File: config.mk
export PLATFORM = ihp-sg13g2
export DESIGN_NAME = seq_alu_flat
export DESIGN_NICKNAME = d
export VERILOG_FILES = /design/src/rtl/seq_alu_pkg.sv /design/src/rtl/seq_alu_if.sv /design/src/rtl/seq_alu_div_iter.sv /design/src/rtl/seq_alu.sv /design/src/flat_wrapper.sv
export SDC_FILE = /design/constraint.sdc
export NUM_CORES = 1
export LEC_CHECK = 0
export BUFFER_PORTS_ARGS = -buffer_cell sg13g2_buf_2
export CORE_ASPECT_RATIO = 1.4
export CORE_MARGIN = 24
export CORE_UTILIZATION = 45
export CTS_CLUSTER_DIAMETER = 50
export DETAILED_ROUTE_END_ITERATION = 8
export PLACE_DENSITY = 0.69
export SLEW_MARGIN = 40
export SYNTH_ARGS = -nofsm -noshare
export SYNTH_HDL_FRONTEND = slang
export SYNTH_SLANG_ARGS = --single-unit
File: constraint.sdc
create_clock -name clk -period 2.6 [get_ports clk]
set_input_delay 0 -clock clk [delete_from_list [all_inputs] [get_ports clk]]
set_output_delay 0 -clock clk [all_outputs]
set_load 0.005 [all_outputs]
File: src/rtl/seq_alu_pkg.sv
`timescale 1ns/1ps
`default_nettype none
// ============================================================================
//  Module      : seq_alu_pkg
//  Description : Opcodes, error codes and FSM states shared by seq_alu.
//  Revision    : 1.0 - initial release
// ============================================================================
package seq_alu_pkg;

    localparam int OPW = 3;

    localparam logic [OPW-1:0] OP_ADD = 3'b000;
    localparam logic [OPW-1:0] OP_SUB = 3'b001;
    localparam logic [OPW-1:0] OP_MUL = 3'b010;
    localparam logic [OPW-1:0] OP_DIV = 3'b011;
    localparam logic [OPW-1:0] OP_MOD = 3'b100;

    localparam logic [1:0] ERR_NONE    = 2'b00;
    localparam logic [1:0] ERR_DIV0    = 2'b01;
    localparam logic [1:0] ERR_ILLEGAL = 2'b10;

    typedef enum logic [1:0] {
        IDLE = 2'd0,
        DIV  = 2'd1,
        DONE = 2'd2
    } state_t;

endpackage
`default_nettype wire

File: src/rtl/seq_alu_if.sv
`timescale 1ns/1ps
`default_nettype none
// ============================================================================
//  Module      : seq_alu_if
//  Description : Command/response handshake bundle between parser and ALU.
//  Revision    : 1.0 - initial release
// ============================================================================
interface seq_alu_if #(
    parameter int WIDTH = 8
);
    logic                          in_valid;
    logic                          in_ready;
    logic [seq_alu_pkg::OPW-1:0]   opcode;
    logic [WIDTH-1:0]              op1;
    logic [WIDTH-1:0]              op2;
    logic                          out_valid;
    logic                          out_ready;
    logic [WIDTH-1:0]              result;
    logic                          ovf;
    logic [1:0]                    err;

    modport master (
        output in_valid, opcode, op1, op2, out_ready,
        input  in_ready, out_valid, result, ovf, err
    );

    modport slave (
        input  in_valid, opcode, op1, op2, out_ready,
        output in_ready, out_valid, result, ovf, err
    );
endinterface
`default_nettype wire

File: src/rtl/seq_alu_div_iter.sv
`timescale 1ns/1ps
`default_nettype none
// ============================================================================
//  Module      : div_iter
//  Description : Unsigned restoring divider, one quotient bit per cycle, MSB
//                first, fixed WIDTH-cycle latency.
//  Revision    : 1.0 - initial release
// ============================================================================
module div_iter #(
    parameter int WIDTH = 8
) (
    input  logic             clk,
    input  logic             rst,
    input  logic             start,
    input  logic [WIDTH-1:0] dividend,
    input  logic [WIDTH-1:0] divisor,
    output logic             busy,
    output logic             done,
    output logic [WIDTH-1:0] quotient,
    output logic [WIDTH-1:0] remainder
);
    localparam int c_cnt_w = $clog2(WIDTH + 1);

    logic [WIDTH:0]       r_rem;
    logic [WIDTH-1:0]     r_quo;
    logic [WIDTH-1:0]     r_dvsr;
    logic [c_cnt_w-1:0]   r_cnt;
    logic                 r_busy;

    logic [WIDTH+1:0]     w_shift;
    logic [WIDTH+1:0]     w_trial;
    logic                 w_fits;
    logic [WIDTH:0]       w_rem_next;
    logic [WIDTH-1:0]     w_quo_next;

    assign w_shift    = {r_rem, r_quo[WIDTH-1]};
    assign w_trial    = w_shift - {2'b00, r_dvsr};
    assign w_fits     = ~w_trial[WIDTH+1];
    assign w_rem_next = w_fits ? w_trial[WIDTH:0] : w_shift[WIDTH:0];
    assign w_quo_next = {r_quo[WIDTH-2:0], w_fits};

    // The last step is presented combinationally so the caller can register
    // the final answer on the same edge that ends the WIDTH-th iteration.
    assign busy      = r_busy;
    assign done      = r_busy && (r_cnt == c_cnt_w'(1));
    assign quotient  = w_quo_next;
    assign remainder = w_rem_next[WIDTH-1:0];

    always_ff @(posedge clk or posedge rst) begin
        if (rst) begin
            r_rem  <= '0;
            r_quo  <= '0;
            r_dvsr <= '0;
            r_cnt  <= '0;
            r_busy <= 1'b0;
        end else if (start) begin
            r_rem  <= '0;
            r_quo  <= dividend;
            r_dvsr <= divisor;
            r_cnt  <= c_cnt_w'(WIDTH);
            r_busy <= 1'b1;
        end else if (r_busy) begin
            r_rem <= w_rem_next;
            r_quo <= w_quo_next;
            r_cnt <= r_cnt - c_cnt_w'(1);
            if (r_cnt == c_cnt_w'(1)) begin
                r_busy <= 1'b0;
            end
        end
    end

endmodule
`default_nettype wire

File: src/rtl/seq_alu.sv
`timescale 1ns/1ps
`default_nettype none
// ============================================================================
//  Module      : seq_alu
//  Description : Multi-cycle signed ALU with valid/ready handshakes; single-
//                cycle add/sub/mul, iterative div/mod.
//  Revision    : 1.0 - initial release
// ============================================================================
module seq_alu
    import seq_alu_pkg::*;
#(
    parameter int WIDTH = 8
) (
    input  logic      clk,
    input  logic      rst,
    seq_alu_if.slave  bus
);
    state_t               r_state;
    state_t               w_state_next;

    logic [WIDTH-1:0]     r_result;
    logic                 r_ovf;
    logic [1:0]           r_err;
    logic                 r_is_mod;
    logic                 r_qneg;
    logic                 r_rneg;

    logic                 w_accept;
    logic                 w_start;
    logic                 w_is_divmod;
    logic                 w_div0;
    logic                 w_load_fast;
    logic                 w_load_div;

    logic [WIDTH-1:0]     w_sum;
    logic [WIDTH-1:0]     w_diff;
    logic [2*WIDTH-1:0]   w_prod;
    logic [WIDTH-1:0]     w_fast_result;
    logic                 w_fast_ovf;
    logic [1:0]           w_fast_err;

    logic [WIDTH-1:0]     w_a_mag;
    logic [WIDTH-1:0]     w_b_mag;
    logic                 w_div_busy;
    logic                 w_div_done;
    logic [WIDTH-1:0]     w_q_mag;
    logic [WIDTH-1:0]     w_r_mag;
    logic [WIDTH-1:0]     w_q_signed;
    logic [WIDTH-1:0]     w_r_signed;
    logic                 w_div_ovf;

    assign bus.in_ready  = (r_state == IDLE) && !rst;
    assign bus.out_valid = (r_state == DONE);
    assign bus.result    = r_result;
    assign bus.ovf       = r_ovf;
    assign bus.err       = r_err;

    assign w_accept    = bus.in_valid && bus.in_ready;
    assign w_is_divmod = (bus.opcode == OP_DIV) || (bus.opcode == OP_MOD);
    assign w_div0      = (bus.op2 == '0);
    assign w_start     = w_accept && w_is_divmod && !w_div0;

    assign w_sum  = bus.op1 + bus.op2;
    assign w_diff = bus.op1 - bus.op2;
    assign w_prod = {{WIDTH{bus.op1[WIDTH-1]}}, bus.op1} *
                    {{WIDTH{bus.op2[WIDTH-1]}}, bus.op2};

    always_comb begin
        w_fast_result = '0;
        w_fast_ovf    = 1'b0;
        w_fast_err    = ERR_NONE;
        case (bus.opcode)
            OP_ADD: begin
                w_fast_result = w_sum;
                w_fast_ovf    = (bus.op1[WIDTH-1] == bus.op2[WIDTH-1]) &&
                                (w_sum[WIDTH-1] != bus.op1[WIDTH-1]);
            end
            OP_SUB: begin
                w_fast_result = w_diff;
                w_fast_ovf    = (bus.op1[WIDTH-1] != bus.op2[WIDTH-1]) &&
                                (w_diff[WIDTH-1] != bus.op1[WIDTH-1]);
            end
            OP_MUL: begin
                w_fast_result = w_prod[WIDTH-1:0];
                // Product fits only if the upper half plus the result sign bit agree.
                w_fast_ovf    = !((&w_prod[2*WIDTH-1:WIDTH-1]) ||
                                  !(|w_prod[2*WIDTH-1:WIDTH-1]));
            end
            OP_DIV, OP_MOD: w_fast_err = ERR_DIV0;
            default:        w_fast_err = ERR_ILLEGAL;
        endcase
    end

    assign w_a_mag = bus.op1[WIDTH-1] ? -bus.op1 : bus.op1;
    assign w_b_mag = bus.op2[WIDTH-1] ? -bus.op2 : bus.op2;

    div_iter #(
        .WIDTH (WIDTH)
    ) u_div_iter (
        .clk       (clk),
        .rst       (rst),
        .start     (w_start),
        .dividend  (w_a_mag),
        .divisor   (w_b_mag),
        .busy      (w_div_busy),
        .done      (w_div_done),
        .quotient  (w_q_mag),
        .remainder (w_r_mag)
    );

    assign w_q_signed = r_qneg ? -w_q_mag : w_q_mag;
    assign w_r_signed = r_rneg ? -w_r_mag : w_r_mag;
    // A non-negative quotient of magnitude 2^(WIDTH-1) only arises from MIN / -1.
    assign w_div_ovf  = !r_is_mod && !r_qneg && w_q_mag[WIDTH-1];

    always_ff @(posedge clk or posedge rst) begin
        if (rst) begin
            r_state <= IDLE;
        end else begin
            r_state <= w_state_next;
        end
    end

    always_comb begin
        w_state_next = r_state;
        w_load_fast  = 1'b0;
        w_load_div   = 1'b0;
        case (r_state)
            IDLE: begin
                if (w_accept) begin
                    w_state_next = w_start ? DIV : DONE;
                    w_load_fast  = !w_start;
                end
            end
            DIV: begin
                if (w_div_busy && w_div_done) begin
                    w_state_next = DONE;
                    w_load_div   = 1'b1;
                end
            end
            DONE: begin
                if (bus.out_ready) begin
                    w_state_next = IDLE;
                end
            end
            default: w_state_next = IDLE;
        endcase
    end

    always_ff @(posedge clk or posedge rst) begin
        if (rst) begin
            r_result <= '0;
            r_ovf    <= 1'b0;
            r_err    <= ERR_NONE;
            r_is_mod <= 1'b0;
            r_qneg   <= 1'b0;
            r_rneg   <= 1'b0;
        end else begin
            if (w_start) begin
                r_is_mod <= (bus.opcode == OP_MOD);
                r_qneg   <= bus.op1[WIDTH-1] ^ bus.op2[WIDTH-1];
                r_rneg   <= bus.op1[WIDTH-1];
            end
            if (w_load_fast) begin
                r_result <= w_fast_result;
                r_ovf    <= w_fast_ovf;
                r_err    <= w_fast_err;
            end else if (w_load_div) begin
                r_result <= r_is_mod ? w_r_signed : w_q_signed;
                r_ovf    <= w_div_ovf;
                r_err    <= ERR_NONE;
            end
        end
    end

endmodule
`default_nettype wire

File: src/flat_wrapper.sv
// flat-port wrapper written by rule: the top's interface ports become plain ports
module seq_alu_flat import seq_alu_pkg::*;
#(
    parameter int WIDTH = 8
)
  (clk, rst, bus_in_valid, bus_opcode, bus_op1, bus_op2, bus_out_ready, bus_in_ready, bus_out_valid, bus_result, bus_ovf, bus_err);
  seq_alu_if #(.WIDTH(WIDTH)) bus_i ();
  input  logic clk;
  input  logic rst;
  input wire logic [$bits(bus_i.in_valid)-1:0] bus_in_valid;
  input wire logic [$bits(bus_i.opcode)-1:0] bus_opcode;
  input wire logic [$bits(bus_i.op1)-1:0] bus_op1;
  input wire logic [$bits(bus_i.op2)-1:0] bus_op2;
  input wire logic [$bits(bus_i.out_ready)-1:0] bus_out_ready;
  output wire logic [$bits(bus_i.in_ready)-1:0] bus_in_ready;
  output wire logic [$bits(bus_i.out_valid)-1:0] bus_out_valid;
  output wire logic [$bits(bus_i.result)-1:0] bus_result;
  output wire logic [$bits(bus_i.ovf)-1:0] bus_ovf;
  output wire logic [$bits(bus_i.err)-1:0] bus_err;
  assign bus_i.in_valid = bus_in_valid;
  assign bus_i.opcode = bus_opcode;
  assign bus_i.op1 = bus_op1;
  assign bus_i.op2 = bus_op2;
  assign bus_i.out_ready = bus_out_ready;
  assign bus_in_ready = bus_i.in_ready;
  assign bus_out_valid = bus_i.out_valid;
  assign bus_result = bus_i.result;
  assign bus_ovf = bus_i.ovf;
  assign bus_err = bus_i.err;
  seq_alu #(.WIDTH(WIDTH)) u_core (.clk(clk), .rst(rst), .bus(bus_i));
endmodule
==> Word level (Yosys, flattened, before mapping) <==
Index checks and enable logic that the tools add are counted.
{ "word_totals": {"regBits": 46, "input_bits": 23, "out_inout_bits": 13, "wordCells": 99} }
{ "op_classes": {"multipliers": 1, "reduce_logical": 29, "muxes": 33, "eq_ne": 14, "addsub": 8, "bitwise": 2} }
{ "op_table": {"columns": ["operator", "n"], "rows": [
  ["$mux 8", 9],
  ["$neg 8->8", 4],
  ["$mux 9", 3],
  ["$pmux 8 s3", 1],
  ["$mul 8x8->16", 1],
  ["$mux 2", 6],
  ["$logic_and 1x1->1", 10],
  ["$sub 10x8->10", 1],
  ["$mux 1", 9],
  ["$reduce_and 9->1", 1],
  ["$reduce_or 9->1", 1],
  ["$add 8x8->8", 1],
  ["$logic_not 8->1", 1],
  ["$mux 4", 2],
  ["$sub 8x8->8", 1],
  ["$logic_not 1->1", 7],
  ["$eq 3x2->1 const B", 2],
  ["$pmux 2 s3", 1],
  ["$eq 4x1->1 const B", 1],
  ["$ne 2x1->1 const B", 2],
  ["$pmux 2 s2", 1],
  ["$reduce_bool 2->1", 2],
  ["$sub 4x1->4 const B", 1],
  ["$eq 3x1->1 const B", 1],
  ["other kinds (15)", 18]
]} }

==> Longest topological paths before layout <==
Gate-level depths: netlist of the first run.
{ "logic_depth": {"ltp_word": 9, "depth_mapped": 20, "ltp_nobuf": 16} }

==> Modules after synthesis <==
A second synthesis of the first run with hierarchy kept.
{ "unflattened": {"cells_unflattened": 1057, "hier_area_um2": 12538.1} }
{ "by_module_without_submodules": {"columns": ["mod", "cells_each", "n_inst", "area_per_inst_um2", "seq_area_each_um2"], "rows": [
  ["seq_alu", 834, 1, 9261.5, 783.8],
  ["div_iter", 223, 1, 3276.7, 1469.7]
]} }

==> Worst setup path after synthesis of the first run <==
No wires, ideal clock.
{ "synth_path": {"path_kind": "input -> register", "from": "in bus_op1[1]", "to": "reg u_core.r_ovf, in the netlist u_core.bus.ovf", "path_stages": 18, "n_path_buf": 2, "required_time_ns": 2.480, "setup_time_ns": 0.120, "path_slack_ns": -0.007, "arrival_ns": 2.488, "cell_sequence": "buf_16 nand2b_2 xor2_1 xnor2_1 xnor2_1 xnor2_1 xnor2_1 xnor2_1 xnor2_1 a22oi_1 a221oi_1 a21oi_2 a21o_1 buf_4 a221oi_1 xnor2_1 mux2_1 nor2b_2"} }
{ "synth_between": {"elab_chain_cells": 7, "word_cells_on_any_way": 14, "cone_classes": "add/sub (2); mul (1); eq/ne (2); mux (2); reduce/logical (7)"} }
{ "synth_rtl": {"columns": ["item", "line", "text"], "rows": [
  ["start: declaration", "flat_wrapper.sv:12", "input wire logic [$bits(bus_i.op1)-1:0] bus_op1;"],
  ["$mul 8x8->16", "seq_alu.sv:65", "assign w_prod = {{WIDTH{bus.op1[WIDTH-1]}}, bus.op1} *"],
  ["$reduce_or 9->1", "seq_alu.sv:87", "!(|w_prod[2*WIDTH-1:WIDTH-1]));"],
  ["$logic_not 1->1", "seq_alu.sv:87", null],
  ["$logic_or 1x1->1", "seq_alu.sv:86", "w_fast_ovf = !((&w_prod[2*WIDTH-1:WIDTH-1]) ||"],
  ["$logic_not 1->1", "seq_alu.sv:86", null],
  ["$pmux 1 s3 *", "seq_alu.sv:72", "case (bus.opcode)"],
  ["$mux 1 *", "seq_alu.sv:164", "if (w_load_fast) begin"],
  ["end signal: assignment", "seq_alu.sv:166", "r_ovf <= w_fast_ovf;"],
  ["end signal: assignment", "seq_alu.sv:170", "r_ovf <= w_div_ovf;"],
  ["end: declaration", "seq_alu.sv:22", "logic r_ovf;"]
]} }
Every way passes the cells marked *; elsewhere a longest branch is shown, timed or not.
A chain may end at the register's enable or synchronous reset.

==> Worst setup path in the final report of the first run <==
{ "layout_path": {"from": "reg u_core.u_div_iter.r_quo[7]", "to": "reg u_core.r_result[7], in the netlist u_core.bus.result[7]"} }
{ "layout_between": {"elab_chain_cells": 7, "word_cells_on_any_way": 10, "cone_classes": "add/sub (3); mux (6); bitwise (1)"} }
{ "layout_rtl": {"columns": ["item", "line", "text"], "rows": [
  ["start: declaration", "seq_alu_div_iter.sv:25", "logic [WIDTH-1:0] r_quo;"],
  ["start signal: assignment", "seq_alu_div_iter.sv:58", "r_quo <= dividend;"],
  ["start signal: assignment", "seq_alu_div_iter.sv:64", "r_quo <= w_quo_next;"],
  ["$sub 10x8->10", "seq_alu_div_iter.sv:37", "assign w_trial = w_shift - {2'b00, r_dvsr};"],
  ["$mux 9 / $not 1->1 (equally long branches)", "seq_alu_div_iter.sv:39, seq_alu_div_iter.sv:38", null],
  ["$neg 8->8, on equally long branches", "seq_alu.sv:112, seq_alu.sv:111", null],
  ["$mux 8, on equally long branches", "seq_alu.sv:112, seq_alu.sv:111", null],
  ["$mux 8 *", "seq_alu.sv:169", "r_result <= r_is_mod ? w_r_signed : w_q_signed;"],
  ["$mux 8 *", "seq_alu.sv:168", "end else if (w_load_div) begin"],
  ["$mux 8 *", "seq_alu.sv:164", null],
  ["end signal: assignment", "seq_alu.sv:165", "r_result <= w_fast_result;"],
  ["end signal: assignment", "seq_alu.sv:169", null],
  ["end: declaration", "seq_alu.sv:21", "logic [WIDTH-1:0] r_result;"]
]} }
Every way passes the cells marked *; elsewhere a longest branch is shown, timed or not. The select of a mux whose other input is x is not followed.

==> results of run 1 <==
through the flow:
| stage | util | hold WS, ps | cell area [µm²] | instances | TNS [ps] |
|---|---|---|---|---|---|
| floorplan | - | 31.7 | 12500 | 1086 | -7.34 |
| global placement | 0.523 | 174 | 14200 | 1289 | -0.983 |
| detailed placement | 0.523 | 174 | 14200 | 1289 | -135 |
| CTS | 0.532 | 15.4 | 14400 | 1302 | 0 |
| global route | 0.545 | 21.3 | 14800 | 1320 | -207 |
| finish | 0.545 | 25.8 | 14800 | 1320 | 0 |
sequential cells by signal, summed over array words and instances, names as in the netlist:
signal                    cells
u_core.r_qneg                 1
u_core.u_div_iter.r_quo       8
u_core.bus.err                2
u_core.r_state                2
u_core.r_is_mod               1
u_core.r_rneg                 1
u_core.u_div_iter.busy        1
u_core.bus.ovf                1
u_core.u_div_iter.r_cnt       4
u_core.u_div_iter.r_rem       9
u_core.u_div_iter.r_dvsr      8
u_core.bus.result             8
power by group through the flow:
stage	Sequential, mW	Combinational, mW	Clock (mW)
2_1_floorplan	1.54	2.64	0
3_3_place_gp	1.62	3.55	0
3_5_place_dp	1.62	3.61	0
4_1_cts	1.62	3.65	0.442
5_1_grt	1.65	4.28	0.467
6_report	1.62	3.87	0.434
cell usage after synthesis:
cell        n
mux2_1     16
dfrbpq_1   46
and3_1      5
nor2_1     83
nor4_1     12
nor2b_2     1
buf_2      11
nand2_2     1
a221oi_1   24
a21oi_1    91
inv_1      45
or4_1       1
or3_1       7
nor2b_1    21
xor2_1     51
xnor2_1   109
nand2b_2    1
nand3_1    27
nand4_1    11
buf_16      1
o21ai_1   108
a22oi_1    38
and2_1     41
nand3b_1    6
buf_4       3
nand2b_1   45
a21o_1     17
buf_1      74
and4_1      5
nand2_1   144
nor2_2      2
nor3_1     23
a21oi_2     1
or2_1      15
kinds of logic (layout without fill, tap and decap cells):
family / after synthesis / count (layout) / share of synthesized area
xor gates and xnor gates: 160 / 160 / 0.186
muxes: 16 / 16 / 0.0233
AOI/OAI and AO/OA: 279 / 279 / 0.224
buffers and inverters: 134 / 368 / 0.0779
and+or+nand+nor: 451 / 451 / 0.308
DFF: 46 / 46 / 0.181
area by class of cell:
class | count | area share
Sequential cell | 46 | 0.153
Inverter | 45 | 0.0167
Clock buffer | 9 | 0.0144
Multi-Input combinational cell | 906 | 0.635
Timing Repair Buffer | 312 | 0.180
Clock inverter | 2 | 0.000737
timing repair:
item                                    4_1_cts  5_1_grt
gates resized for setup                       0       37
setup buffers                                 2       18
pin swaps                                     1       49
endpoints found under the setup margin        2        7
metal layers:
metal	GRT usage	part of all wire	routed length, µm	up-vias
Metal3	0.0976	0.35	9810	285
Metal5	0	0.00014	4	-
Metal1	-	-	-	4168
Metal2	0.231	0.58	16100	3528
Metal4	0.00303	0.073	2050	2
worst max-delay path by stage:
| stage | endpoint | from | cells after the start | slack (ps) |
|---|---|---|---|---|
| after detailed placement | u_core.bus.result[5] | u_core.u_div_iter.r_quo[7] | 19 | -80 |
| after global routing | u_core.bus.ovf | bus_op2[5] | 20 | -60 |
| after global placement | u_core.bus.result[5] | u_core.u_div_iter.r_quo[7] | 19 | -1 |
| after floorplan | u_core.bus.ovf | bus_op1[1] | 18 | -7 |
| final | u_core.bus.result[7] | u_core.u_div_iter.r_quo[7] | 20 | 120 |
| after CTS | u_core.bus.result[5] | u_core.u_div_iter.r_quo[7] | 20 | 2 |
worst min-delay path: cells and delay by family:
family	cells	cell delay, ps
AND/OR/NAND/NOR	2	120
buffers and inverters	1	50
==> results.cfg, run 1 <==
[run_status]
status = completed

[logic_synthesis]
ys_seq_elements = 46
yosysTopAreaCell = dfrbpq_1
syn_nets = 1109
avgSynthCellArea_um2 = 11.5
synth.distinct_cells = 34
ys_seq_area_frac = 0.181
postSynthCellCount = 1086
syn_area_um2 = 12500
yosysTopAreaCellShare = 0.181
ys_warn_count = 1
synth.area.top_cells = dfrbpq_1 (18%), xnor2_1 (13%), nand2_1 (8.4%)

[worst_setup_path]
critPathKind = reg -> reg
r2r_start = u_core.u_div_iter.r_quo[7]
slowest_delay_ps = 210
critPathMaxFanout = 8
r2r_setup_slack_ps = 120
reg2regPathDepth = 20
start_kind = flip-flop
cp-end-kind = flip-flop
critical_path.most_common_cell = o21ai_1
cp_top_family = compound AO/OA/AOI/OAI gates
required_ps = 2650
critical_path.slowest_cell = a221oi_1
regToRegEndpoint = u_core.bus.result[7]
path_buf_inv = 4
crit_chain = nand2b_2 -> a21oi_2 -> o21ai_1 -> buf_2 -> a221oi_1 -> nor4_2 -> buf_2 -> a221oi_1 -> nor3_2 -> xor2_1 -> buf_8 -> buf_4 -> or3_1 -> or3_1 -> or2_1 -> o21ai_1 -> xor2_1 -> a22oi_1 -> o21ai_1 -> o21ai_1
critPathArrivalTime_ps = 2540

[clock_network]
clk_pin_slew_worst_paths_ps = 30
cts.sinks = 46
clockRootBuffer = buf_8
cts_buffers = 9
cts_tree = built
h-tree-depth = 3
cts_buffer_depth = 2
worstSkewPairLatency_ps = 180
cts-hold-fix-buffers = 0

[route]
wl_per_cell_um = 21.2
first_iter_violations = 527
drc = 0
vias = 7983
routed_wl_um = 27900
firstDrtPassIters = 5
ant_nets = 0
viasPerCell = 6.05

[grt]
antenna_found_initial = 0
grt_pass1_wl_um = 44400
grt_pass1_vias = 7283
grt.total_usage = 0.0790
grt_overflow = 0
grt_start_max_net_pins = 9

[timing]
max_slew.worst_pin.slew_ps = 624
layout_setup_ws_ps = 118
rsz0062_at_grt = true
max_freq_mhz = 403
skew_ps = 5.69
hold_violations = 0
fin_crit_ps = 2480
slew_violations = 0
fin_crit_sh = 0.955
maxSlewHeadroom = 0.751
drv_fanout = 0
setup_viol = 0

[final_layout]
final_layout_size_suffix_gt1_frac = 0.0894
multi_input_area_um2 = 9380
n_antenna_cell = 0
ff_latch_area_um2 = 2250
syn_to_final_growth_pct = 18.4
fill_cells = 1716
final_common_cell = buf_1
final_cell_mix = buf_1 (230), nand2_1 (139), xnor2_1 (109)
final_nets = 1343

[hold_path]
min_path_cells = 3
hold_class = in -> reg
holdPathEnd = u_core.r_state[1]
hp-start = bus_out_ready

[placed_design]
routabilityCongestion = 0.511
pre_cts_slack_ps = -78.4
port_buffers = 35
detailed_place_hpwl_um = 23500

[power]
swShare = 0.400
p_sw_mw = 2.37
pwr-share-seq = 0.273
ir_worst_vdd_v = 0.00956
p_per_area_nw_per_um2 = 401
leakagePower_nw = 823
total_power_mw = 5.92
pwr-share-clk = 0.073
p_int_mw = 3.55
combPwrFrac = 0.653

[flow_run]
max_cap_viol_count = 0

[die]
rows = 51
core-area_um2 = 27100
die_y_um = 245
initial_core_util = 0.460
tap_cells = 0
die_area_um2 = 46200
ioPinCount = 36
die_x_um = 189
Power figures use the tool's default switching activity.
==> run 2: changes to the inputs <==
--- a/config.mk
+++ b/config.mk
@@ -8,10 +8,10 @@
 export BUFFER_PORTS_ARGS = -buffer_cell sg13g2_buf_2
 export CORE_ASPECT_RATIO = 1.4
 export CORE_MARGIN = 24
-export CORE_UTILIZATION = 45
+export CORE_UTILIZATION = 35
 export CTS_CLUSTER_DIAMETER = 50
 export DETAILED_ROUTE_END_ITERATION = 8
-export PLACE_DENSITY = 0.69
+export PLACE_DENSITY = 0.58
 export SLEW_MARGIN = 40
 export SYNTH_ARGS = -nofsm -noshare
 export SYNTH_HDL_FRONTEND = slang
==> results.cfg, run 2 (synthesis gave the netlist of run 1 again) <==
[die]
die_area_um2 = 56300
die_x_um = 208
die_y_um = 271
rows = 58
core-area_um2 = 34900
tap_cells = 0
initial_core_util = 0.357
ioPinCount = 36

[route]
routed_wl_um = 28800
drc = 0
firstDrtPassIters = 5
wl_per_cell_um = 21.1
ant_nets = 0
vias = 7903
viasPerCell = 5.79
first_iter_violations = 344

[grt]
grt_pass1_vias = 7461
grt_pass1_wl_um = 45100
grt_start_max_net_pins = 9
grt_overflow = 0
antenna_found_initial = 0
grt.total_usage = 0.0671

[clock_network]
worstSkewPairLatency_ps = 180
cts_buffer_depth = 2
clockRootBuffer = buf_8
cts_tree = built
h-tree-depth = 3
clk_pin_slew_worst_paths_ps = 30
cts_buffers = 9
cts.sinks = 46
cts-hold-fix-buffers = 0

[power]
leakagePower_nw = 1280
ir_worst_vdd_v = 0.00445
p_per_area_nw_per_um2 = 393
total_power_mw = 5.94

[timing]
fin_setup_tns_ps = 0
hold_ws_ps = 19.7
skew_ps = 5.25
max_freq_mhz = 397
hold_violations = 0
max_slew.worst_pin.slew_ps = 515
fin_crit_ps = 2520
maxSlewHeadroom = 0.795
fin_crit_sh = 0.968
slew_violations = 0
drv_fanout = 0
rsz0062_at_grt = true
setup_viol = 0

[worst_setup_path]
critPathArrivalTime_ps = 2550
critical_path.most_common_cell = a221oi_1
critPathMaxFanout = 4
critical_path.slowest_cell = dfrbpq_1
slowest_delay_ps = 180
required_ps = 2630
start_kind = flip-flop
cp-end-kind = flip-flop
crit_chain = nand2b_2 -> a21oi_2 -> o21ai_1 -> a221oi_1 -> nor4_1 -> buf_2 -> a221oi_1 -> nor3_2 -> xor2_1 -> buf_8 -> buf_1 -> and2_1 -> xnor2_1 -> nand2b_1 -> nand3_1 -> xor2_1 -> a21oi_2 -> nor3_2 -> a221oi_1
reg2regPathDepth = 19
critPathKind = reg -> reg

[run_status]
status = completed

[final_layout]
fin_cells = 1364
syn_to_final_growth_pct = 21.3
final_layout_size_suffix_gt1_frac = 0.0931
top_register = u_core.u_div_iter.r_rem
final_nets = 1387
fill_cells = 2348
largest_reg_flops = 9
final_cell_mix = buf_1 (269), nand2_1 (137), xnor2_1 (109)
n_antenna_cell = 0
final_util = 0.433
final_common_cell = buf_1

[hold_path]
min_path_cells = 3
hold_class = in -> reg

[placed_design]
detailed_place_hpwl_um = 24400
port_buffers = 35
routabilityCongestion = 0.482
dpl.cell_count = 1333

[flow_run]
max_cap_viol_count = 0
run 2: cell types whose count changed in the layout (fill, tap and decap cells not counted), sizes merged:
cell	previous run	this run
buf	321	365
run 2: worst max-delay path, delay by kind of cell, from the launching register on:
kind / cells / cell delay (ps)
and+or+nand+nor: 7 / 790
buffers and inverters: 3 / 350
xor gates and xnor gates: 3 / 420
DFF: 1 / 180
AOI/OAI and AO/OA: 6 / 640
run 2: final timing paths:
| kind | from | end | slack [ps] |
|---|---|---|---|
| max | u_core.u_div_iter.r_quo[7] | u_core.bus.result[5] | 80 |
| min | bus_out_ready | u_core.r_state[1] | 20 |
| max reg2reg | u_core.u_div_iter.r_quo[7] | u_core.bus.result[5] | 80 |
| min reg2reg | u_core.bus.result[6] | u_core.bus.result[6] | 280 |
| max in group asynchronous | rst | u_core.u_div_iter.r_rem[0] | 1880 |
| min in group asynchronous | rst | u_core.u_div_iter.r_rem[5] | 210 |
run 2: routing by layer:
metal | GRT usage | routed length, µm
Metal2 | 0.192 | 16900
Metal3 | 0.0868 | 10200
Metal4 | 0.000700 | 1780
Metal5 | 0 | 3
run 2: final cells by class:
class / instances / area [µm²] / share of cell area
clock inverters: 2 / 10.9 / 0.000720
clock buffers: 9 / 212 / 0.0140
multi-input cells: 906 / 9380 / 0.620
inverters: 45 / 247 / 0.0163
repair buffers: 356 / 3020 / 0.200
flip-flops and latches: 46 / 2250 / 0.149
run 2: where the power goes:
part           internal [mW]  total, mW  switching (mW)
Clock                  0.257      0.442           0.184
Combinational           1.88       3.88            2.00
Sequential              1.43       1.61           0.185
run 2: timing repair:
action / CTS / global route
pin swaps: 6 / 55
setup endpoints to repair: 2 / 7
gates resized for setup: 5 / 35
setup buffers: 0 / 21
run 2: through the flow:
step,setup slack [ps],cell area [µm²]
2_1_floorplan,-7.34,12500
5_1_grt,-180,15100
6_report,82.4,15100
4_1_cts,27.7,14800
3_3_place_gp,-43.2,14500
3_5_place_dp,-75.0,14500
==> run 3: changes to the inputs <==
--- a/config.mk
+++ b/config.mk
@@ -9,6 +9,7 @@
 export CORE_ASPECT_RATIO = 1.4
 export CORE_MARGIN = 24
 export CORE_UTILIZATION = 35
+export CTS_BUF_LIST = sg13g2_buf_4
 export CTS_CLUSTER_DIAMETER = 50
 export DETAILED_ROUTE_END_ITERATION = 8
 export PLACE_DENSITY = 0.58
==> results.cfg, run 3 (synthesis gave the netlist of run 1 again) <==
[timing]
layout_setup_ws_ps = 19.0
skew_ps = 6.98
max_freq_mhz = 387
drv_fanout = 0
max_slew.worst_pin.slew_ps = 560
hold_violations = 0
fin_crit_ps = 2580
maxSlewHeadroom = 0.777
rsz0062_at_grt = true
slew_violations = 0
setup_viol = 0
hold_ws_ps = 33.9
fin_crit_sh = 0.993

[worst_setup_path]
cp-end-kind = flip-flop
start_kind = flip-flop
r2r_start = u_core.u_div_iter.r_quo[7]
reg2regPathDepth = 19
startpoint = u_core.u_div_iter.r_quo[7]
critPathArrivalTime_ps = 2670
critPathKind = reg -> reg
critical_path.most_common_cell = a221oi_1
slowest_delay_ps = 190
critical_path.slowest_cell = dfrbpq_1
required_ps = 2690
crit_chain = nand2b_2 -> a21oi_2 -> o21ai_1 -> a221oi_1 -> nor4_1 -> buf_2 -> a221oi_1 -> nor3_2 -> xor2_1 -> buf_8 -> and3_1 -> xnor2_1 -> a21o_1 -> buf_1 -> nand3_1 -> xor2_1 -> a21oi_2 -> nor3_2 -> a221oi_1
critPathMaxFanout = 4

[die]
die_y_um = 271
die_x_um = 208
initial_core_util = 0.357
ioPinCount = 36
core-area_um2 = 34900
die_area_um2 = 56300
rows = 58
tap_cells = 0

[power]
combPwrFrac = 0.668
pwr-share-clk = 0.051
leakagePower_nw = 1300
ir_worst_vdd_v = 0.00545
p_per_area_nw_per_um2 = 388
pwr-share-seq = 0.281
swShare = 0.409
p_int_mw = 3.39
p_sw_mw = 2.35

[final_layout]
largest_reg_flops = 9
final_layout_size_suffix_gt1_frac = 0.0801
top_register = u_core.u_div_iter.r_rem
fin_cells = 1349
fill_cells = 2369
syn_to_final_growth_pct = 18.7
final_cell_mix = buf_1 (260), nand2_1 (142), xnor2_1 (109)
final_common_cell = buf_1
final_nets = 1372
n_antenna_cell = 0

[grt]
grt_start_max_net_pins = 9
grt_pass1_wl_um = 45200
antenna_found_initial = 0
grt.total_usage = 0.0674
grt_overflow = 0
grt_pass1_vias = 7473

[clock_network]
h-tree-depth = 3
worstSkewPairLatency_ps = 230
clk_pin_slew_worst_paths_ps = 50
cts_buffer_depth = 2
cts.sinks = 46
clockRootBuffer = buf_4
cts_tree = built
cts_buffers = 9

[placed_design]
detailed_place_hpwl_um = 24400
dpl.cell_count = 1333
port_buffers = 35
pre_cts_slack_ps = -75.0
routabilityCongestion = 0.482

[run_status]
status = completed

[route]
viasPerCell = 5.81
wl_per_cell_um = 21.2
wl_metal2_um = 17000
ant_nets = 0
top_layer = Metal5
first_iter_violations = 435
firstDrtPassIters = 5
drc = 0
routed_wl_um = 28600
wl_metal4_um = 1490
metal3_length_um = 10100
vias = 7836

[flow_run]
max_cap_viol_count = 0

[hold_path]
hold_class = in -> reg
hp-start = bus_opcode[2]
min_path_cells = 3
==> run 3: changes by cell type in the layout (fill, tap and decap cells not counted), sizes merged <==
cell | previous run | this run
dlygate4sd3 | 0 | 1
buf | 365 | 349
==> run 3: metrics by stage <==
step                total power [mW]   util  instance area (µm²)  TNS (ps)
floorplan                       4.18      -                12500     -7.34
global placement                5.30  0.416                14500      -103
detailed placement              5.33  0.416                14500      -140
CTS                             5.67  0.421                14700     -15.2
global route                    6.21  0.424                14800      -541
finish                          5.74  0.424                14800         0
==> run 3: path summary, 6_finish.rpt <==
| check | endpoint | slack, ps |
|---|---|---|
| max reg2reg | u_core.bus.result[5] | 20 |
| min in group asynchronous | u_core.u_div_iter.r_rem[5] | 160 |
| max | u_core.bus.result[5] | 20 |
| max in group asynchronous | u_core.u_div_iter.r_rem[0] | 1930 |
| min reg2reg | u_core.bus.result[6] | 280 |
| min | u_core.r_is_mod | 30 |
==> run 3: timing repair <==
action | in CTS | in global routing
hold buffers | 1 | 0
endpoints found under the hold margin | 1 | 0
setup buffers | 0 | 4
setup endpoints to repair | 2 | 8
pin swaps | 7 | 9
gates resized for setup | 3 | 12
==> run 3: routing by layer <==
layer | vias up | GRT usage
Metal4 | 2 | 0.000544
Metal2 | 3413 | 0.194
Metal5 | - | 0
Metal1 | 4227 | -
Metal3 | 194 | 0.0866
==> run 3: power by group through the flow <==
stage                     Sequential [mW]  Clock [mW]  Combinational [mW]
after detailed placement             1.62           0                3.70
after global placement               1.62           0                3.68
after global routing                 1.64       0.326                4.24
after floorplan                      1.54           0                2.64
final                                1.61       0.293                3.84
after CTS                            1.61       0.300                3.76
==> run 3: worst max-delay path: cells and delay by family (launching register included) <==
family,cells,cell delay [ps]
xor gates and xnor gates,3,390
buffers and inverters,3,330
DFF,1,190
AOI/OAI and AO/OA,7,830
and+or+nand+nor,6,700
==> run 3: layout make-up <==
type | instances | area (µm²) | area share
multi-input combinational | 906 | 9310 | 0.629
timing repair buffer | 341 | 2850 | 0.193
sequential | 46 | 2250 | 0.152
inverter | 45 | 245 | 0.0165
clock buffer | 9 | 131 | 0.00882
clock inverter | 2 | 10.9 | 0.000735
